$ cat src/rtl/wallace_mult_arbiter.sv
// Round-robin arbiter that time-shares one 4x4 Wallace tree multiplier among N_REQ requesters.
// Operands are registered before the tree and the product is registered after it.
module wallace_mult_arbiter #(
  parameter int unsigned N_REQ = 4,
  parameter int unsigned ID_W  = 3
) (
  input  logic               clk,
  input  logic               rst,
  input  logic [N_REQ-1:0]   req_valid,
  output logic [N_REQ-1:0]   req_ready,
  input  logic [4*N_REQ-1:0] req_a,
  input  logic [4*N_REQ-1:0] req_b,
  output logic               rsp_valid,
  input  logic               rsp_ready,
  output logic [ID_W-1:0]    rsp_id,
  output logic [7:0]         rsp_product,
  output logic [15:0]        op_count,
  output logic               busy
);

  typedef enum logic [1:0] {StIdle, StMul, StResp} state_e;

  state_e            state_q, state_d;
  logic [ID_W-1:0]   last_grant_q, id_q;
  logic [3:0]        a_q, b_q;

  logic [N_REQ-1:0]  mask, hi, pool, grant;
  logic [ID_W-1:0]   win_id;
  logic [3:0]        win_a, win_b;
  logic              found;

  // Requesters above last_grant take precedence; otherwise wrap to the lowest valid index.
  always_comb begin
    mask  = '0;
    grant = '0;
    win_id = '0;
    win_a = '0;
    win_b = '0;
    found = 1'b0;
    for (int unsigned i = 0; i < N_REQ; i++) begin
      mask[i] = (i > 32'(last_grant_q));
    end
    hi   = req_valid & mask;
    pool = (hi != '0) ? hi : req_valid;
    for (int unsigned i = 0; i < N_REQ; i++) begin
      if (!found && pool[i]) begin
        found    = 1'b1;
        grant[i] = 1'b1;
        win_id   = ID_W'(i);
        win_a    = req_a[4*i +: 4];
        win_b    = req_b[4*i +: 4];
      end
    end
  end

  // Wallace tree: partial products, one 4:3 reduction stage, one 3:2 stage, final adder.
  logic [3:0][3:0] pp;
  always_comb begin
    for (int unsigned i = 0; i < 4; i++) begin
      for (int unsigned j = 0; j < 4; j++) begin
        pp[i][j] = b_q[i] & a_q[j];
      end
    end
  end

  logic s13, c13, s14, c14;
  logic s22, c22, s23, c23, s24, c24, s25, c25;
  logic [7:0] mul_x, mul_y;

  assign {c13, s13} = {1'b0, pp[0][3]} + {1'b0, pp[1][2]};
  assign {c14, s14} = {1'b0, pp[1][3]} + {1'b0, pp[2][2]};
  assign {c22, s22} = {1'b0, pp[0][2]} + {1'b0, pp[1][1]} + {1'b0, pp[2][0]};
  assign {c23, s23} = {1'b0, s13} + {1'b0, pp[2][1]} + {1'b0, pp[3][0]};
  assign {c24, s24} = {1'b0, s14} + {1'b0, pp[3][1]} + {1'b0, c13};
  assign {c25, s25} = {1'b0, pp[2][3]} + {1'b0, pp[3][2]} + {1'b0, c14};

  assign mul_x = {1'b0, pp[3][3], s25, s24, s23, s22, pp[0][1], pp[0][0]};
  assign mul_y = {1'b0, c25, c24, c23, c22, 1'b0, pp[1][0], 1'b0};

  always_comb begin
    state_d = state_q;
    unique case (state_q)
      StIdle:  if (grant != '0) state_d = StMul;
      StMul:   state_d = StResp;
      StResp:  if (rsp_ready) state_d = StIdle;
      default: state_d = StIdle;
    endcase
  end

  // Gated by rst so no grant is offered while reset is held.
  assign req_ready = (state_q == StIdle && !rst) ? grant : '0;
  assign rsp_valid = (state_q == StResp);
  assign busy      = (state_q != StIdle);

  always_ff @(posedge clk or posedge rst) begin
    if (rst) begin
      state_q      <= StIdle;
      last_grant_q <= ID_W'(N_REQ - 1);
      a_q          <= '0;
      b_q          <= '0;
      id_q         <= '0;
      rsp_product  <= '0;
      rsp_id       <= '0;
      op_count     <= '0;
    end else begin
      state_q <= state_d;
      if (state_q == StIdle && grant != '0) begin
        a_q          <= win_a;
        b_q          <= win_b;
        id_q         <= win_id;
        last_grant_q <= win_id;
      end
      if (state_q == StMul) begin
        rsp_product <= mul_x + mul_y;
        rsp_id      <= id_q;
      end
      if (rsp_valid && rsp_ready && op_count != 16'hFFFF) begin
        op_count <= op_count + 16'd1;
      end
    end
  end

endmodule

$ cat config.mk
export PLATFORM = asap7
export DESIGN_NAME = wallace_mult_arbiter
export DESIGN_NICKNAME = d
export VERILOG_FILES = /design/src/rtl/wallace_mult_arbiter.sv
export SDC_FILE = /design/constraint.sdc
export NUM_CORES = 1
export LEC_CHECK = 0
export BUFFER_PORTS_ARGS = -buffer_cell BUFx3_ASAP7_75t_R
export CORE_MARGIN = 1.5
export CORE_UTILIZATION = 41
export CORNER = WC
export CTS_BUF_LIST = BUFx4_ASAP7_75t_R BUFx8_ASAP7_75t_R BUFx16f_ASAP7_75t_R
export CTS_CLUSTER_DIAMETER = 20
export DETAILED_ROUTE_END_ITERATION = 12
export PLACE_DENSITY_LB_ADDON = 0.08
export SETUP_SLACK_MARGIN = 10.0
export SYNTH_ARGS = -nofsm -noshare
export SYNTH_HDL_FRONTEND = slang
export SYNTH_SLANG_ARGS = --single-unit
$ cat constraint.sdc
# times in ps, capacitances in fF
create_clock -name clk -period 715 [get_ports clk]
set_clock_uncertainty 15 [all_clocks]
set_input_delay 143 -clock clk [delete_from_list [all_inputs] [get_ports clk]]
set_output_delay 143 -clock clk [all_outputs]
set_load 0.5 [all_outputs]
---- After elaboration in Yosys (flattened, before gate mapping) ----
Index checks and enable logic that the tools add are counted.
storage, ports and cells
  register bits after elaboration ......... 43
  output and inout bits ................... 33
  logic and storage cells ................. 83
  bits of input ports ..................... 39
operators by class
  reduce and logical (&&, ||, !) cells .... 16
  $add $sub $neg .......................... 12
  multiplexer cells ....................... 22
  bitwise operators ....................... 17
  equality and inequality tests ........... 5
  order comparisons ....................... 3
operators with widths
  operator                 number
  $mux W4                  10
  $add A16 B1 Y16 const B  1
  $and A1 B1 Y1            16
  $ne A16 B16 Y1 const B   1
  $add A1 B1 Y2            6
  $add A2 B1 Y2            4
  $add A7 B7 Y8            1
  $reduce_bool A4 Y1       2
  $logic_and A1 B1 Y1      7
  $mux W1                  7
  $gt A2 B3 Y1 const A     2
  $mux W3                  2
  $pmux W2 S3              1
  $and A4 B4 Y4            1
  $logic_not A1 Y1         4
  $mux W2                  2
  $gt A1 B3 Y1 const A     1
  $eq A2 B1 Y1 const B     1
  $eq A2 B2 Y1 const B     1
  $logic_not A2 Y1         1
  $ne A2 B1 Y1 const B     1
  $ne A2 B2 Y1 const B     1
  $reduce_and A2 Y1        1
  $reduce_bool A2 Y1       1

---- Logic depth before layout (Yosys ltp) ----
Gate-level depths: netlist (run 1).
  depth in word-level cells ............... 17
  mapped depth ............................ 11
  gate-level depth less buffers ........... 10

---- Worst setup path before layout (run 1) ----
No wires, ideal clock.
  kind .................................... reg2reg
  from .................................... register a_q[2]
  to ...................................... register rsp_product[5]
  library setup time ...................... 34.8 ps
  data arrival time ....................... 570.1 ps
  slack ................................... 95.1 ps
  stages on the path, launching flop included .. 12
  data required time ...................... 665.2 ps
  cell sequence ........................... DFFASRHQNx1 -> BUFx2 -> NOR2x1 -> XNOR2x2 -> FAx1 -> INVx1 -> FAx1 -> INVx1 -> FAx1 -> XOR2x2 -> XNOR2x2 -> AO21x1
between the ends
  longest elaborated chain between the ends .. 5
  elaborated cells on any way between the ends .. 15
  those cells by class .................... 11 x add/sub; 4 x bitwise
ends and longest elaborated chain
  item                                     line    text
  start: declaration                       25      logic [3:0] a_q, b_q;
  start signal: assignment                 108     a_q <= win_a;
  $and A1 B1 Y1                            61      pp[i][j] = b_q[i] & a_q[j];
  $add A1 B1 Y2, on equally long branches  70, 71
  $add A1 B1 Y2, on equally long branches  73, 74
  $add A2 B1 Y2, on equally long branches  73, 74
  $add A7 B7 Y8 *                          114     rsp_product <= mul_x + mul_y;
  end signal: assignment                   114
  end: declaration                         16      output logic [7:0] rsp_product,
Every way passes the cells marked *; elsewhere a longest branch is shown, timed or not.
A chain may end at the register's enable or synchronous reset.

---- Worst setup path in the final report (run 1) ----
Same ends and word-level chain as after synthesis.

==> metrics.md, run 1 <==
| Metric | Value |
|---|---|
| Max-cap violations | `0` |
| Via/cell ratio | `6.05` |
| Routed wire length | `751 um` |
| Top post-synthesis cells by area | `DFFASRHQNx1 38%, INVx1 4.9%, XNOR2x2 4.8%` |
| Global-route wire length before repair | `1270 um` |
| Yosys top cell area share | `38.1%` |
| CP required | `753 ps` |
| Post-cts resize count | `0` |
| Cell variety after synth | `38` |
| Initial core utilization | `41.7%` |
| Crit end category | `flop` |
| Sw frac | `39.3%` |
| Iteration-0 DRC count of the detailed router | `83` |
| Clock buffer depth | `2` |
| Wire length on M4 | `89 um` |
| Hold Path Class | `input pin to asynchronous set/reset pin` |
| YS warnings | `1` |
| Routability congestion estimate | `0.518` |
| Fraction of registers with async set or reset after synthesis | `100%` |
| Area leader, netlist | `DFFASRHQNx1` |
| Synth Flop Type | `DFFASRHQNx1` |
| Top Family by Delay on Critical Path | `adder cells` |
| Share of cells above drive strength 1 | `43.2%` |
| Input/output buffers | `70` |
| Crit path cell chain | `NOR2x1 -> XNOR2x2 -> FAx1 -> INVx1 -> FAx1 -> INVx1 -> FAx1 -> XOR2x2 -> XNOR2x2 -> AO21x1` |
| Commonest cells post-synth | `45 x INVx1, 40 x DFFASRHQNx1, 17 x NAND2x1` |
| Post-Synthesis Cells | `287` |
| Total GRT Usage | `5.72%` |
| Post-CTS setup buffers | `0` |
| Buf/Inv on CP | `2` |
| Peak supply drop | `2.46 mV` |
| Max Freq | `1510 MHz` |
| Most used cell, CP | `FAx1` |
| Number of global-route vias before repair | `2650` |
| Crit path max fanout | `11` |
| CTS tree | `built` |
| Post-route ant nets | `0` |
| Vias | `2799` |
| Final period util | `92.7%` |
| Fin. Hold Viols | `0` |
| Area growth, synth to finish | `24.4%` |
| Sink Count | `40` |
| Routed len/inst | `1.62 um` |
| Worst-path clk slew | `35 ps` |
| WL M3 | `327 um` |
| Combinational share of power | `63.6%` |
| # IOs | `72` |
| CORE AREA | `95.5 sq um` |
| Setup repair after global routing missed its margin | `false` |
| Crit path arrival time | `701 ps` |
| Chip Width | `12.9 um` |
| # fillers | `540` |
| H-tree depth | `2` |
| Synthesized cell area | `39.8 sq um` |
| Internal power | `0.227 mW` |
| Drt first pass iters | `3` |
| Clock power share | `7.2%` |
| Top-count cell post-synth | `INVx1` |
| Reg power frac | `29.2%` |
| Row count | `36` |
| WL M2 | `311 um` |
| Sw Pwr | `0.147 mW` |
| Detailed placement HPWL | `621 um` |
| Die Area | `165 sq um` |
| #FFs+latches synth | `40` |
| Slowest cell on the critical path | `DFFASRHQNx1` |
| DRC | `0` |
| Slew Limit Fails | `0` |
| Critical path launch point type | `flop` |
| TNS Setup | `0 ps` |
| Setup CP Type | `flop to flop` |
| Remaining Overflow, GRT | `0` |
| Run status | `finished clean` |
| Cell Pwr Density | `7580 nW/um^2` |
| CTS Root Cell | `BUFx4` |
| Worst-Margin Slew | `173 ps` |
| Sequential-to-total area share from yosys stat | `38.1%` |
| Hold buffers post-CTS | `0` |
| Largest net degree at the start of global routing | `26` |
| Final Setup Violations | `0` |
| Clock Latency Late Sink | `81 ps` |
| CTS Buf Count | `5` |
| Mean Syn Cell Area | `0.139 sq um` |
| Static leakage | `465 nW` |
| Antenna cells | `0` |
| Rel. slew slack | `46.0%` |
| Post-layout min period | `663 ps` |
| Die Y | `12.9 um` |
| CP max stage delay | `144 ps` |
| Setup WS post-layout | `51.9 ps` |
| Pre-CTS setup slack | `53.4 ps` |
| Final nets | `434` |
## power by group through the flow
stage                     registers, mW  logic [mW]  clock network, mW
after global routing              0.112       0.253             0.0295
after CTS                         0.110       0.241             0.0285
after detailed placement          0.111       0.241                  0
after floorplan                  0.0980       0.217                  0
after global placement            0.111       0.239                  0
final                             0.109       0.239             0.0271
## layer usage
metal	vias up	part of all wire, %	GRT usage (%)
M7	-	0	0
M6	0	0	0
M5	0	2.9	1.66
M4	26	12	3.66
M3	123	44	10.2
M2	1526	41	12.7
M1	1124	-	-
## cell families (layout without fill, tap and decap cells)
kind of cell / after synthesis / count (layout) / synth area share, %
flops: 40 / 40 / 38.1
compound gates: 71 / 71 / 23.5
simple gates: 88 / 88 / 20.5
xor+xnor: 15 / 15 / 6.08
other cells: 2 / 41 / 0.220
fa+ha+maj: 7 / 7 / 3.04
buf+inv: 64 / 129 / 8.53
## final cells by class
type	count	area (sq um)	share of cell area, %
multi-input combinational	181	21.2	42.8
timing repair buffer	76	6.58	13.3
tap	72	2.10	4.24
clock buffer	5	0.510	1.03
clock inverter	2	0.146	0.294
sequential	40	15.2	30.6
tie	41	1.79	3.62
inverter	46	2.06	4.15
## sequential cells by signal, indices dropped and copies added (netlist names)
| register | cells |
|---|---|
| b_q | 4 |
| a_q | 4 |
| id_q | 2 |
| state_q | 2 |
| rsp_id | 2 |
| rsp_product | 8 |
| last_grant_q | 2 |
| op_count | 16 |
## layout by cell type, fill, tap and decap left out, types with 4 or more instances in the layout
cell type / synthesis / layout
OAI21x1: 9 / 9
OA22x2: 4 / 4
DFFASRHQNx1: 40 / 40
OA31x2: 6 / 6
XNOR2x2: 12 / 12
AND3x1: 11 / 11
BUFx2: 15 / 5
AO222x2: 6 / 6
AND2x2: 12 / 12
NAND2x1: 17 / 17
INVx1: 45 / 44
OR3x1: 11 / 11
NOR2x1: 11 / 11
OA211x2: 7 / 7
OR4x1: 4 / 4
AO21x1: 10 / 10
BUFx3: 3 / 71
AOI21x1: 6 / 6
OA21x2: 12 / 12
FAx1: 4 / 4
OR2x2: 12 / 12
TIEHIx1: 1 / 40
BUFx4: 0 / 5
AO22x1: 4 / 4
## worst reg2reg max path: cells and delay by family, from the launching register on
kind / cells / stage delay [ps]
AOI/OAI and AO/OA: 1 / 27
xor gates and xnor gates: 3 / 164
adders and majority gates: 3 / 179
buffers and inverters: 2 / 65
DFF: 1 / 144
and+or+nand+nor: 1 / 43
## through the flow
step | area, sq um | util [%] | instances | power, mW | hold WS (ps)
finish | 49.5 | 51.8 | 463 | 0.375 | 64.5
global route | 49.5 | 51.8 | 463 | 0.394 | 66.7
CTS | 49.5 | 51.8 | 463 | 0.379 | 64.3
detailed placement | 48.9 | 51.1 | 456 | 0.352 | 70.0
global placement | 48.9 | 51.1 | 456 | 0.350 | 68.2
floorplan | 41.5 | - | 326 | 0.315 | 64.1
## path summary, 6_finish.rpt
path	to	slack (ps)	from	depth (start not counted)
max	rsp_product[5]$_DFFE_PP0P_	52	a_q[2]$_DFFE_PP0P_	10
min	op_count[6]$_DFFE_PP0P_	64	rst	2
max reg2reg	rsp_product[5]$_DFFE_PP0P_	52	a_q[2]$_DFFE_PP0P_	10
min reg2reg	rsp_product[0]$_DFFE_PP0P_	68	rsp_product[0]$_DFFE_PP0P_	1
max in group asynchronous	last_grant_q[1]$_DFFE_PP1P_	422	rst	3
min in group clk	rsp_product[0]$_DFFE_PP0P_	68	rsp_product[0]$_DFFE_PP0P_	1
No activity file was read; power rests on OpenSTA's default activity.
==> inputs of run 2 (changes only) <==
--- a/config.mk
+++ b/config.mk
@@ -5,14 +5,13 @@
 export SDC_FILE = /design/constraint.sdc
 export NUM_CORES = 1
 export LEC_CHECK = 0
-export BUFFER_PORTS_ARGS = -buffer_cell BUFx3_ASAP7_75t_R
+export BUFFER_PORTS_ARGS = -buffer_cell BUFx2_ASAP7_75t_R
 export CORE_MARGIN = 1.5
 export CORE_UTILIZATION = 41
 export CORNER = WC
 export CTS_BUF_LIST = BUFx4_ASAP7_75t_R BUFx8_ASAP7_75t_R BUFx16f_ASAP7_75t_R
 export CTS_CLUSTER_DIAMETER = 20
 export DETAILED_ROUTE_END_ITERATION = 12
-export PLACE_DENSITY_LB_ADDON = 0.08
 export SETUP_SLACK_MARGIN = 10.0
 export SYNTH_ARGS = -nofsm -noshare
 export SYNTH_HDL_FRONTEND = slang
==> run 2 against run 1 <==
Effect of this change: cell count is 0.22% lower; global-route usage about the same; die area unchanged; non-clock buffer count decreased by 1; setup slack lost 1.8 ps; via count rose by 1.4%; sequential power hardly changed; design area decreased by 1.8%; core utilization decreased by 0.93 points; count of clock-buffer cells in the layout is 2 higher; critical path type unchanged.
==> metrics.md, run 2 (synthesized netlist as in run 1, its figures left out) <==
| Metric | Value |
|---|---|
| Run status | `finished clean (unchanged)` |
| Reg2reg setup slack | `50 ps (was 52 ps)` |
| TNS Setup | `0 ps (unchanged)` |
| Chip Width | `12.9 um (unchanged)` |
| Largest net degree at the start of global routing | `27 (was 26)` |
| Setup CP Type | `flop to flop (unchanged)` |
| Routed len/inst | `1.66 um (was 1.62 um)` |
| CTS tree | `built (unchanged)` |
| R2R Path Start | `a_q[2]$_DFFE_PP0P_ (unchanged)` |
| WL M2 | `313 um (was 311 um)` |
| CP required | `751 ps (was 753 ps)` |
| WL M3 | `337 um (was 327 um)` |
| Clock buffer depth | `2 (unchanged)` |
| # IOs | `72 (unchanged)` |
| Remaining Overflow, GRT | `0 (unchanged)` |
| Clock Latency Late Sink | `80 ps (was 81 ps)` |
| Setup repair after global routing missed its margin | `false (unchanged)` |
| Via/cell ratio | `6.14 (was 6.05)` |
| Final period util | `93.0% (was 92.7%)` |
| Routability congestion estimate | `0.533 (was 0.518)` |
| H-tree depth | `2 (unchanged)` |
| Row count | `36 (unchanged)` |
| Post-cts resize count | `0 (unchanged)` |
| Most common cell after layout, fill and taps aside | `BUFx2 (was BUFx3)` |
| Hold buffers post-CTS | `0 (unchanged)` |
| Sink Count | `40 (unchanged)` |
| Worst-Margin Slew | `175 ps (was 173 ps)` |
| Regs by FF count | `op_count: 16 flops, rsp_product: 8 flops (unchanged)` |
| Routed wire length | `767 um (was 751 um)` |
| DRC | `0 (unchanged)` |
| Share of cells above drive strength 1 | `43.1% (was 43.2%)` |
| Post-layout min period | `665 ps (was 663 ps)` |
| CORE AREA | `95.5 sq um (unchanged)` |
| Max-cap violations | `0 (unchanged)` |
| # fillers | `552 (was 540)` |
| Die Area | `165 sq um (unchanged)` |
| Worst-path clk slew | `35 ps (about the same)` |
| Crit path arrival time | `701 ps (about the same)` |
| CTS Buf Count | `5 (unchanged)` |
| Cell Pwr Density | `7720 nW/um^2 (was 7580 nW/um^2)` |
| Final Setup Violations | `0 (unchanged)` |
| Max Freq | `1500 MHz (was 1510 MHz)` |
| Detailed placement HPWL | `617 um (was 621 um)` |
| Antenna cells | `0 (unchanged)` |
| DP Area | `47.8 sq um (was 48.9 sq um)` |
| Global-route wire length before repair | `1250 um (was 1270 um)` |
| Crit end category | `flop (unchanged)` |
| Slew Limit Fails | `0 (unchanged)` |
| Tot Pwr | `0.375 mW (about the same)` |
| Iteration-0 DRC count of the detailed router | `63 (was 83)` |
| Area growth, synth to finish | `22.1% (was 24.4%)` |
| Number of global-route vias before repair | `2656 (was 2650)` |
| Static leakage | `432 nW (was 465 nW)` |
| Vias | `2837 (was 2799)` |
| Max FFs per register | `16 (unchanged)` |
| Critical path launch point type | `flop (unchanged)` |
| Total GRT Usage | `5.71% (was 5.72%)` |
| Drt first pass iters | `2 (was 3)` |
| R2R Path End | `rsp_product[5]$_DFFE_PP0P_ (unchanged)` |
| Initial core utilization | `41.7% (unchanged)` |
| Post-CTS setup buffers | `0 (unchanged)` |
| Most flop-heavy register | `op_count (unchanged)` |
| Crit path max fanout | `11 (unchanged)` |
| Fin area | `48.6 sq um (was 49.5 sq um)` |
| Peak supply drop | `2.49 mV (was 2.46 mV)` |
| Most frequent cells in the layout | `74 x BUFx2, 44 x INVx1, 40 x DFFASRHQNx1, 40 x TIEHIx1, 17 x NAND2x1 (was 71 x BUFx3, 44 x INVx1, 40 x DFFASRHQNx1, 40 x TIEHIx1, 17 x NAND2x1)` |
| Wire length on M4 | `83 um (was 89 um)` |
| Final nets | `433 (was 434)` |
| Die Y | `12.9 um (unchanged)` |
| Input/output buffers | `70 (unchanged)` |
| Rel. slew slack | `45.2% (was 46.0%)` |
| Fin. Hold Viols | `0 (unchanged)` |
| CTS Root Cell | `BUFx4 (unchanged)` |
| R2R cell count | `10 (unchanged)` |
| Post-route ant nets | `0 (unchanged)` |
| Hold Path Class | `input pin to asynchronous set/reset pin (unchanged)` |
[run 2: power breakdown]
| part | leakage, nW | total [mW] | switching (mW) | internal (mW) |
|---|---|---|---|---|
| logic | 316 | 0.231 | 0.103 | 0.127 |
| registers | 101 | 0.111 | 0.0280 | 0.0832 |
| clock network | 14.9 | 0.0330 | 0.0158 | 0.0172 |
[run 2: worst max path at each step]
stage / from / to / slack, ps / depth (start not counted)
floorplan: a_q[2]$_DFFE_PP0P_ / rsp_product[5]$_DFFE_PP0P_ / 95 / 11
global placement: a_q[2]$_DFFE_PP0P_ / rsp_product[5]$_DFFE_PP0P_ / 65 / 10
detailed placement: a_q[2]$_DFFE_PP0P_ / rsp_product[5]$_DFFE_PP0P_ / 52 / 10
CTS: a_q[2]$_DFFE_PP0P_ / rsp_product[5]$_DFFE_PP0P_ / 47 / 10
global route: a_q[2]$_DFFE_PP0P_ / rsp_product[5]$_DFFE_PP0P_ / 16 / 10
finish: a_q[2]$_DFFE_PP0P_ / rsp_product[5]$_DFFE_PP0P_ / 50 / 10
[run 2: per-layer routing]
metal	global-route usage (%)	part of all wire, %	vias up
M7	0	0	-
M3	10.1	44	134
M4	3.22	11	36
M1	-	-	1121
M6	0	0	0
M5	1.86	4.2	0
M2	13.1	41	1546
[run 2: critical path, stage by stage, from the launching register on]
cell and delay, ps:
DFFASRHQNx1 144, NOR2x1 42, XNOR2x2 68, FAx1 112, INVx1 40, FAx1 31
INVx1 25, FAx1 37, XOR2x2 53, XNOR2x2 43, AO21x1 27
[run 2: final cells by class]
type,instances,area [sq um],share of cell area [%]
Multi-Input combinational cell,181,21.2,43.5
Tap cell,72,2.10,4.32
Tie cell,41,1.79,3.69
Clock buffer,7,0.860,1.77
Timing Repair Buffer,75,5.48,11.3
Inverter,46,2.06,4.23
Sequential cell,40,15.2,31.2
[run 2: through the flow]
| stage | utilization [%] | setup slack, ps | std cells | hold slack (ps) |
|---|---|---|---|---|
| detailed placement | 50.0 | 51.8 | 455 | 69.3 |
| global route | 50.9 | 16.0 | 462 | 64.5 |
| floorplan | - | 95.1 | 326 | 64.1 |
| finish | 50.9 | 50.1 | 462 | 65.7 |
| global placement | 50.0 | 65.5 | 455 | 67.7 |
| CTS | 50.9 | 46.6 | 462 | 65.8 |
==> inputs of run 3 (changes only) <==
--- a/config.mk
+++ b/config.mk
@@ -6,12 +6,15 @@
 export NUM_CORES = 1
 export LEC_CHECK = 0
 export BUFFER_PORTS_ARGS = -buffer_cell BUFx2_ASAP7_75t_R
+export CELL_PAD_IN_SITES_DETAIL_PLACEMENT = 1
+export CELL_PAD_IN_SITES_GLOBAL_PLACEMENT = 2
 export CORE_MARGIN = 1.5
-export CORE_UTILIZATION = 41
+export CORE_UTILIZATION = 36
 export CORNER = WC
 export CTS_BUF_LIST = BUFx4_ASAP7_75t_R BUFx8_ASAP7_75t_R BUFx16f_ASAP7_75t_R
 export CTS_CLUSTER_DIAMETER = 20
 export DETAILED_ROUTE_END_ITERATION = 12
+export PLACE_DENSITY_LB_ADDON = 0.1
 export SETUP_SLACK_MARGIN = 10.0
 export SYNTH_ARGS = -nofsm -noshare
 export SYNTH_HDL_FRONTEND = slang
==> run 3 against run 2 <==
Effect of this change: setup slack worse by 3.8 ps; total power about the same; clock power down 6.4%; via count about the same; hold slack worse by 0.54 ps; non-clock buffer count up 2; critical path type unchanged; critical endpoint is now rsp_product[7]$_DFFE_PP0P_; largest power group unchanged.
==> metrics.md, run 3 (synthesized netlist as in run 1, its figures left out) <==
| Metric | Value |
|---|---|
| Largest net degree at the start of global routing | `25 (was 27)` |
| Sink Count | `40 (unchanged)` |
| CP required | `750 ps (was 751 ps)` |
| # IOs | `72 (unchanged)` |
| CTS tree | `built (unchanged)` |
| R2R Path End | `rsp_product[7]$_DFFE_PP0P_ (was rsp_product[5]$_DFFE_PP0P_)` |
| TNS Setup | `0 ps (unchanged)` |
| Detailed placement HPWL | `683 um (was 617 um)` |
| Max-cap violations | `0 (unchanged)` |
| Chip Width | `13.5 um (was 12.9 um)` |
| Worst-Margin Slew | `165 ps (was 175 ps)` |
| Post-layout min period | `669 ps (was 665 ps)` |
| Fin. Hold Viols | `0 (unchanged)` |
| Regs by FF count | `op_count: 16 flops, rsp_product: 8 flops (unchanged)` |
| R2R Path Start | `a_q[2]$_DFFE_PP0P_ (unchanged)` |
| Most common cell after layout, fill and taps aside | `BUFx2 (unchanged)` |
| Static leakage | `432 nW (about the same)` |
| Post-CTS setup buffers | `0 (unchanged)` |
| Number of global-route vias before repair | `2728 (was 2656)` |
| Initial core utilization | `37.0% (was 41.7%)` |
| Worst-path clk slew | `40 ps (was 35 ps)` |
| Clock Latency Late Sink | `83 ps (was 80 ps)` |
| Post-cts resize count | `0 (unchanged)` |
| Rel. slew slack | `48.4% (was 45.2%)` |
| Most frequent cells in the layout | `76 x BUFx2, 44 x INVx1, 40 x DFFASRHQNx1, 40 x TIEHIx1, 17 x NAND2x1 (was 74 x BUFx2, 44 x INVx1, 40 x DFFASRHQNx1, 40 x TIEHIx1, 17 x NAND2x1)` |
| Row count | `38 (was 36)` |
| Crit path arrival time | `704 ps (was 701 ps)` |
| CORE AREA | `107 sq um (was 95.5 sq um)` |
| Routed len/inst | `1.78 um (was 1.66 um)` |
| Total GRT Usage | `5.74% (was 5.71%)` |
| Max Freq | `1500 MHz (about the same)` |
| CTS Root Cell | `BUFx4 (unchanged)` |
| Die Area | `183 sq um (was 165 sq um)` |
| Final period util | `93.5% (was 93.0%)` |
| Slew Limit Fails | `0 (unchanged)` |
| Via/cell ratio | `6.05 (was 6.14)` |
| Routability congestion estimate | `0.523 (was 0.533)` |
| DRC | `0 (unchanged)` |
| Max FFs per register | `16 (unchanged)` |
| H-tree depth | `2 (unchanged)` |
| WL M3 | `360 um (was 337 um)` |
| Setup repair after global routing missed its margin | `false (unchanged)` |
| WL M2 | `357 um (was 313 um)` |
| Peak supply drop | `2.70 mV (was 2.49 mV)` |
| Crit path max fanout | `11 (unchanged)` |
| Area growth, synth to finish | `22.6% (was 22.1%)` |
| Input/output buffers | `70 (unchanged)` |
| Run status | `finished clean (unchanged)` |
| Clock buffer depth | `2 (unchanged)` |
| Crit path launch | `a_q[2]$_DFFE_PP0P_ (unchanged)` |
| Reg2reg setup slack | `46 ps (was 50 ps)` |
| Post-route ant nets | `0 (unchanged)` |
| Final nets | `435 (was 433)` |
| Vias | `2836 (was 2837)` |
| Share of cells above drive strength 1 | `43.5% (was 43.1%)` |
| Most flop-heavy register | `op_count (unchanged)` |
| Global-route wire length before repair | `1360 um (was 1250 um)` |
| Hold buffers post-CTS | `0 (unchanged)` |
| CTS Buf Count | `5 (unchanged)` |
| Critical path launch point type | `flop (unchanged)` |
| Die Y | `13.5 um (was 12.9 um)` |
| Hold Path Class | `input pin to asynchronous set/reset pin (unchanged)` |
| Worst setup path end | `rsp_product[7]$_DFFE_PP0P_ (was rsp_product[5]$_DFFE_PP0P_)` |
| Iteration-0 DRC count of the detailed router | `64 (was 63)` |
| WHS | `65.2 ps (was 65.7 ps)` |
| Setup CP Type | `flop to flop (unchanged)` |
| Cell Pwr Density | `7680 nW/um^2 (was 7720 nW/um^2)` |
| Crit end category | `flop (unchanged)` |
| Final Setup Violations | `0 (unchanged)` |
| R2R cell count | `10 (unchanged)` |
| Routed wire length | `834 um (was 767 um)` |
| Wire length on M4 | `90 um (was 83 um)` |
| Remaining Overflow, GRT | `0 (unchanged)` |
| Antenna cells | `0 (unchanged)` |
| Drt first pass iters | `2 (unchanged)` |
## run 3: changes by cell type in the layout (fill, tap and decap cells not counted), sizes merged
cell	before	now
INV	46	49
## run 3: worst min-delay path by stage
stage                                           from                    endpoint  depth (start not counted)
after floorplan           rsp_product[0]$_DFFE_PP0P_  rsp_product[0]$_DFFE_PP0P_                          1
after global placement    rsp_product[0]$_DFFE_PP0P_  rsp_product[0]$_DFFE_PP0P_                          1
after detailed placement  rsp_product[7]$_DFFE_PP0P_  rsp_product[7]$_DFFE_PP0P_                          1
after CTS                                        rst     op_count[5]$_DFFE_PP0P_                          2
after global routing                             rst     op_count[5]$_DFFE_PP0P_                          2
final                                            rst     op_count[5]$_DFFE_PP0P_                          2
## run 3: critical path: stages, from the launching register on
cell and delay, ps:
DFFASRHQNx1 147, NOR2x1 43, XNOR2x2 68, FAx1 113, INVx1 40, FAx1 31
INVx1 25, FAx1 37, MAJx2 53, OA22x2 42, OAI22x1 20
## run 3: cell type report
| class | count | area, sq um |
|---|---|---|
| fillers | 740 | 58.7 |
| inverters | 46 | 2.06 |
| tie cells | 41 | 1.79 |
| repair buffers | 77 | 5.63 |
| clock buffers | 5 | 0.510 |
| flip-flops and latches | 40 | 15.2 |
| multi-input cells | 181 | 21.2 |
| clock inverters | 3 | 0.277 |
| well taps | 76 | 2.22 |
## run 3: routing by layer
layer  GRT usage (%)  vias up  share of wire, %
M1                 -     1127                 -
M2              12.9     1572                43
M3              10.2      110                43
M4              3.52       27                11
M5              1.73        0               3.1
M6                 0        0                 0
M7                 0        -                 0
## run 3: metrics by stage
step	cell area (sq um)	total power [mW]	worst slack (ps)	cells	util, %
final	48.8	0.375	46.3	469	45.4
after global routing	48.8	0.395	20.9	469	45.4
after CTS	48.8	0.379	43.5	469	45.4
after detailed placement	48.0	0.348	48.6	461	44.7
after global placement	48.0	0.346	62.1	461	44.7
after floorplan	41.5	0.315	95.1	326	-
## run 3: power breakdown
group	switching, mW	internal [mW]	total [mW]
sequential	0.0249	0.0830	0.108
combinational	0.108	0.128	0.236
clock	0.0191	0.0118	0.0309
total	0.152	0.223	0.375
